File: src/rtl/elev_pkg.sv
// Shared types and constants for the elevator car controller.
package elev_pkg;

  typedef enum logic [1:0] {
    IDLE = 2'd0,
    MOVE = 2'd1,
    DOOR = 2'd2
  } state_t;

  localparam logic DIR_UP   = 1'b1;
  localparam logic DIR_DOWN = 1'b0;

  localparam int MAX_FLOORS = 16;
  localparam int TICK_W     = 16;

  // True when any pending floor lies strictly beyond floor in the given direction.
  function automatic logic reqs_ahead(input logic [MAX_FLOORS-1:0] pend,
                                      input int floor, input logic up);
    logic found;
    found = 1'b0;
    for (int i = 0; i < MAX_FLOORS; i++) begin
      if (pend[i] && (up ? (i > floor) : (i < floor))) found = 1'b1;
    end
    return found;
  endfunction

endpackage

File: src/rtl/elev_tick_timer.sv
// Down-counter shared by travel and door dwell timing; zero flags expiry.
module elev_tick_timer #(
  parameter int W = 16
) (
  input  logic         clk,
  input  logic         reset,
  input  logic [W-1:0] load_val,
  input  logic         load,
  input  logic         en,
  output logic         zero
);

  logic [W-1:0] count;

  always_ff @(posedge clk) begin
    if (reset) begin
      count <= '0;
    end else if (load) begin
      count <= load_val;
    end else if (en && count != '0) begin
      count <= count - 1'b1;
    end
  end

  assign zero = (count == '0);

endmodule

File: src/rtl/elevator_car_ctrl.sv
// Single-car elevator controller: request bitmap, IDLE/MOVE/DOOR sequencing.
// Optional door-hold input is enabled by defining ELEV_DOOR_HOLD_EN.
module elevator_car_ctrl
  import elev_pkg::*;
#(
  parameter int NUM_FLOORS   = 10,
  parameter int FLOOR_W      = 4,
  parameter int TRAVEL_TICKS = 4,
  parameter int DOOR_TICKS   = 3
) (
  input  logic                  clk,
  input  logic                  reset,
  input  logic                  req_valid,
  input  logic [FLOOR_W-1:0]    req_floor,
`ifdef ELEV_DOOR_HOLD_EN
  input  logic                  door_hold,
`endif
  output logic                  req_ready,
  output logic                  req_err,
  output logic [FLOOR_W-1:0]    cur_floor,
  output logic                  moving,
  output logic                  dir_up,
  output logic                  door_open,
  output logic                  arrived,
  output logic [NUM_FLOORS-1:0] pending
);

  // Handshake: a request transfers on any edge where req_valid && req_ready;
  // req_ready is low only during reset, so there is no back-pressure.
  state_t                  state;
  logic                    tick_zero, tick_load, tick_en;
  logic [TICK_W-1:0]       tick_val;
  logic [FLOOR_W-1:0]      nxt_floor;
  logic                    in_range, pend_here, pend_next, blocked;
  logic                    door_restart, dwell_hold, ahead_cur, ahead_nxt;
  logic [NUM_FLOORS-1:0]   set_mask, clr_mask;

  assign req_ready    = ~reset;
  assign in_range     = 32'(req_floor) < NUM_FLOORS;
  assign nxt_floor    = dir_up ? cur_floor + 1'b1 : cur_floor - 1'b1;
  assign blocked      = dir_up ? (cur_floor == FLOOR_W'(NUM_FLOORS-1)) : (cur_floor == '0);
  assign pend_here    = pending[cur_floor];
  assign pend_next    = pending[nxt_floor];
  assign ahead_cur    = reqs_ahead(MAX_FLOORS'(pending), int'(cur_floor), dir_up);
  assign ahead_nxt    = reqs_ahead(MAX_FLOORS'(pending), int'(nxt_floor), dir_up);
  assign door_restart = (state == DOOR) && req_valid && (req_floor == cur_floor);

`ifdef ELEV_DOOR_HOLD_EN
  assign dwell_hold = (state == DOOR) && door_hold;
`else
  assign dwell_hold = 1'b0;
`endif

  always_comb begin
    tick_load = 1'b0;
    tick_en   = 1'b0;
    tick_val  = TICK_W'(TRAVEL_TICKS - 1);
    clr_mask  = '0;
    set_mask  = '0;
    // A same-floor request while the door is open only restarts the dwell.
    if (req_valid && in_range && !door_restart) set_mask = NUM_FLOORS'(1) << req_floor;
    case (state)
      IDLE: begin
        if (pend_here) begin
          clr_mask  = NUM_FLOORS'(1) << cur_floor;
          tick_load = 1'b1;
          tick_val  = TICK_W'(DOOR_TICKS - 1);
        end else if (|pending) begin
          tick_load = 1'b1;
        end
      end
      MOVE: begin
        if (tick_zero) begin
          tick_load = 1'b1;
          if (!blocked && pend_next) begin
            clr_mask = NUM_FLOORS'(1) << nxt_floor;
            tick_val = TICK_W'(DOOR_TICKS - 1);
          end
        end else begin
          tick_en = 1'b1;
        end
      end
      DOOR: begin
        if (door_restart || dwell_hold) begin
          tick_load = 1'b1;
          tick_val  = TICK_W'(DOOR_TICKS - 1);
        end else begin
          tick_en = 1'b1;
        end
      end
      default: ;
    endcase
  end

  elev_tick_timer #(.W(TICK_W)) u_timer (
    .clk      (clk),
    .reset    (reset),
    .load_val (tick_val),
    .load     (tick_load),
    .en       (tick_en),
    .zero     (tick_zero)
  );

  always_ff @(posedge clk) begin
    if (reset) begin
      state     <= IDLE;
      cur_floor <= '0;
      dir_up    <= DIR_UP;
      pending   <= '0;
      req_err   <= 1'b0;
      arrived   <= 1'b0;
      moving    <= 1'b0;
      door_open <= 1'b0;
    end else begin
      pending <= (pending & ~clr_mask) | set_mask;
      req_err <= req_valid && !in_range;
      arrived <= 1'b0;
      case (state)
        IDLE: begin
          if (pend_here) begin
            state     <= DOOR;
            door_open <= 1'b1;
          end else if (|pending) begin
            state  <= MOVE;
            moving <= 1'b1;
            if (!ahead_cur) dir_up <= ~dir_up;
          end
        end
        MOVE: begin
          if (tick_zero) begin
            // Stepping past an end floor is impossible; turn around instead.
            if (blocked) begin
              dir_up <= ~dir_up;
            end else begin
              cur_floor <= nxt_floor;
              if (pend_next) begin
                state     <= DOOR;
                moving    <= 1'b0;
                door_open <= 1'b1;
                arrived   <= 1'b1;
              end else if (!ahead_nxt) begin
                dir_up <= ~dir_up;
              end
            end
          end
        end
        DOOR: begin
          if (!door_restart && !dwell_hold && tick_zero) begin
            state     <= IDLE;
            door_open <= 1'b0;
          end
        end
        default: state <= IDLE;
      endcase
    end
  end

endmodule

File: config.mk
export PLATFORM = ihp-sg13g2
export DESIGN_NAME = elevator_car_ctrl
export DESIGN_NICKNAME = d
export VERILOG_FILES = /design/src/rtl/elev_pkg.sv /design/src/rtl/elev_tick_timer.sv /design/src/rtl/elevator_car_ctrl.sv
export SDC_FILE = /design/constraint.sdc
export NUM_CORES = 1
export LEC_CHECK = 0
export ABC_AREA = 1
export BUFFER_PORTS_ARGS = -buffer_cell sg13g2_buf_2
export CAP_MARGIN = 40
export CORE_ASPECT_RATIO = 0.7
export CORE_MARGIN = 25
export CORE_UTILIZATION = 30
export DETAILED_ROUTE_END_ITERATION = 6
export REMOVE_ABC_BUFFERS = 1
export SYNTH_ARGS = -nofsm -noshare
export SYNTH_HDL_FRONTEND = slang
export SYNTH_SLANG_ARGS = --single-unit
File: constraint.sdc
create_clock -name clk -period 2.35 [get_ports clk]
set_input_delay 0.47 -clock clk [delete_from_list [all_inputs] [get_ports clk]]
set_output_delay 0.47 -clock clk [all_outputs]
set_load 0.01 [all_outputs]
==> impl_metrics.toml <==
[pwr]
netSwitchingFraction_pct = 35.53
peakVddDrop_uv = 3236
power_density_nw_per_um2 = 423.0
power_leakage_nw = 714.2
power_frac_clock_pct = 17.9
p_sw_uw = 931.8
power.total_mw = 2.623
combPwrFrac_pct = 39.5
p_int_mw = 1.690
seq_power_share_pct = 42.6

[timing]
max_slew_margin_pct = 88.74
layout_setup_ws_ns = 0.2025
hold_viol_final = 0
fanout_violations = 0
holdWs_ns = 0.2950
post-route-min-period_ns = 2.147
fin_crit_sh_pct = 91.38
setup_viol_count_final = 0
worstMarginPinSlew_ns = 0.2823
rsz0062_at_grt = "false"
finClkSkew_ns = 0.005861
timing.final.max_slew_violations = 0
finalSetupTns_ns = 0
fmax_mhz = 465.7

[synth]
syn_avg_cell_area_um2 = 11.57
synth-xor-area-share_pct = 2.158
synth_comb_area_leader = "simple AND/OR/NAND/NOR gates"
muxShareOfSynthArea_pct = 0
ys.flop_type = "dfrbpq_1"
netlist_instances = 465
synth_top_cells_by_area = "dfrbpq_1, nand2_1, a21oi_1, o21ai_1, nor2_1"
ys_seq_area_share_pct = 33.68
synth_seq_cells = 37
synth_area_um2 = 5382
synth_compound_area_share_pct = 20.86
synthSimpleGateAreaFrac_pct = 32.98
synth.distinct_cells = 26
yosysTopAreaCellShare_pct = 33.68
ys.warnings.count = 1
synth_top_area_cell = "dfrbpq_1"

[worst_setup_path]
critPathTopFamily = "simple AND/OR/NAND/NOR gates"
cp-start-kind = "register"
end_kind = "register"
path_buf_inv = 2
cp_common_cell = "nor3_2"
cp.arrival_ns = 2.20
reg2reg_setup_slack_ns = 0.20
path_cells = "nor2_2 > nand4_1 > nor3_2 > nand3_1 > nor3_2 > nand3_1 > nor3_2 > nand2_2 > nand2_1 > nand2_2 > buf_1 > buf_1 > o21ai_1 > nor2_1"
critical_path_peak_fanout = 6
path_class = "register to register"
max_stage_delay_ns = 0.21
critical-path-slowest-cell = "dfrbpq_1"
required_ns = 2.40

[floorplanning]
rows = 29
start_util_pct = 30.81
fp.dieH_um = 162.1
die-width_um = 210.1
n_tap_cell = 0
ios = 27
die_area_um2 = 34040
coreArea_um2 = 17470

[global_route]
grt_usage_pct = 5.236
grt_pass1_vias = 3372
grt_pass1_wl_mm = 20.94
grt_start_max_net_pins = 9
antenna_found_initial = 0
grt-ovfl-total = 0

[clock_tree]
cts_buffer_depth = 2
cts-root-buf = "buf_8"
htreeDepth = 3
cts.sinks = 37
cts.reportedPaths.clkPinSlew_ns = 0.03
clk_latency_ns = 0.17
cts_hold_buf = 0
cts_buffers = 9
cts_tree = "built"

[outcome]
status = "finished clean"

[cells_and_area]
drive_gt1_share_pct = 8.378
fin_util_pct = 35.49
final_area_um2 = 6200
final_cell_mix = "nand2_1, inv_1, a21oi_1"
layout_commonest_cell = "nand2_1"
n_antenna_cell = 0
syn_to_final_growth_pct = 15.21
final_cells = 561
final_nets = 567

[drt]
wirelength_mm = 13.15
first_pass_iters = 4
wire_per_inst_um = 23.45
viasPerCell = 5.904
dr.first_iter.drc_count = 268
post-route-drc-count = 0
ant_nets = 0
vias = 3312

[placed_design]
placed_cells = 540
placed_cell_area_um2 = 5904
globalplace.congestion = 0.5194
portBuffers = 26
post-dp-hpwl_mm = 10.45
preCtsSetupSlack_ns = 0.1650

[worst_hold_path]
hold_class = "register to register"

[run]
maxCapViolations = 0
==> logic make-up after synthesis <==
| group | count (synthesis) |
|---|---|
| xor+xnor | 8 |
| simple gates | 217 |
| other cells | 1 |
| buf+inv | 81 |
| compound gates | 121 |
| flops | 37 |
==> worst paths after layout <==
path,from,cells after the start,end
hold / removal,u_timer.count[12],2,u_timer.count[12]
setup reg to reg,u_timer.count[0],14,u_timer.count[13]
hold reg to reg,u_timer.count[12],2,u_timer.count[12]
setup / recovery,u_timer.count[0],14,u_timer.count[13]
==> power by group through the flow <==
stage | Sequential [mW] | Combinational (mW) | Clock [mW]
after floorplan | 1.12 | 0.668 | 0
after global placement | 1.12 | 0.955 | 0
after CTS | 1.12 | 0.980 | 0.481
after detailed placement | 1.12 | 0.973 | 0
final | 1.12 | 1.04 | 0.470
after global routing | 1.13 | 1.16 | 0.512
==> metal layers <==
metal   share of wire [%]  vias up  global-route usage (%)  routed length, um
Metal1                  -     1712                       -                  -
Metal2                 45     1496                   11.37               5889
Metal3                 52      100                   9.714               6855
Metal4                2.8        4                       0                365
Metal5               0.33        -                       0                 44
==> layout make-up <==
type | count | area (um^2)
tie cells | 37 | 268.5
flip-flops and latches | 37 | 1813
fillers | 1215 | 11270
multi-input cells | 346 | 3014
clock inverters | 3 | 16.33
repair buffers | 67 | 537.1
clock buffers | 9 | 212.3
inverters | 62 | 339.3
==> registers in the layout, summed over array words and instances, names as in the netlist <==
name / flops
arrived: 1
moving: 1
req_err: 1
state: 2
cur_floor: 4
pending: 10
dir_up: 1
door_open: 1
u_timer.count: 16
==> worst min-delay path: stages (launching register included) <==
cell,delay (ns)
dfrbpq_1,0.17
a21oi_1,0.05
nor3_1,0.04
==> timing repair <==
action	in CTS	in global routing
gates resized for setup	0	1
setup buffers	0	9
endpoints found under the setup margin	0	17
==> synthesized netlist by cell type, types with 5 or more instances <==
| master | instances |
|---|---|
| o21ai_1 | 50 |
| xnor2_1 | 8 |
| nor2b_1 | 7 |
| dfrbpq_1 | 37 |
| a21oi_1 | 59 |
| nor3_1 | 7 |
| a22oi_1 | 10 |
| nand3_1 | 34 |
| nand2b_1 | 6 |
| inv_1 | 61 |
| buf_1 | 13 |
| nor2_1 | 58 |
| and2_1 | 5 |
| nand4_1 | 7 |
| nand2_1 | 80 |
(Power assumes the default switching activity.)
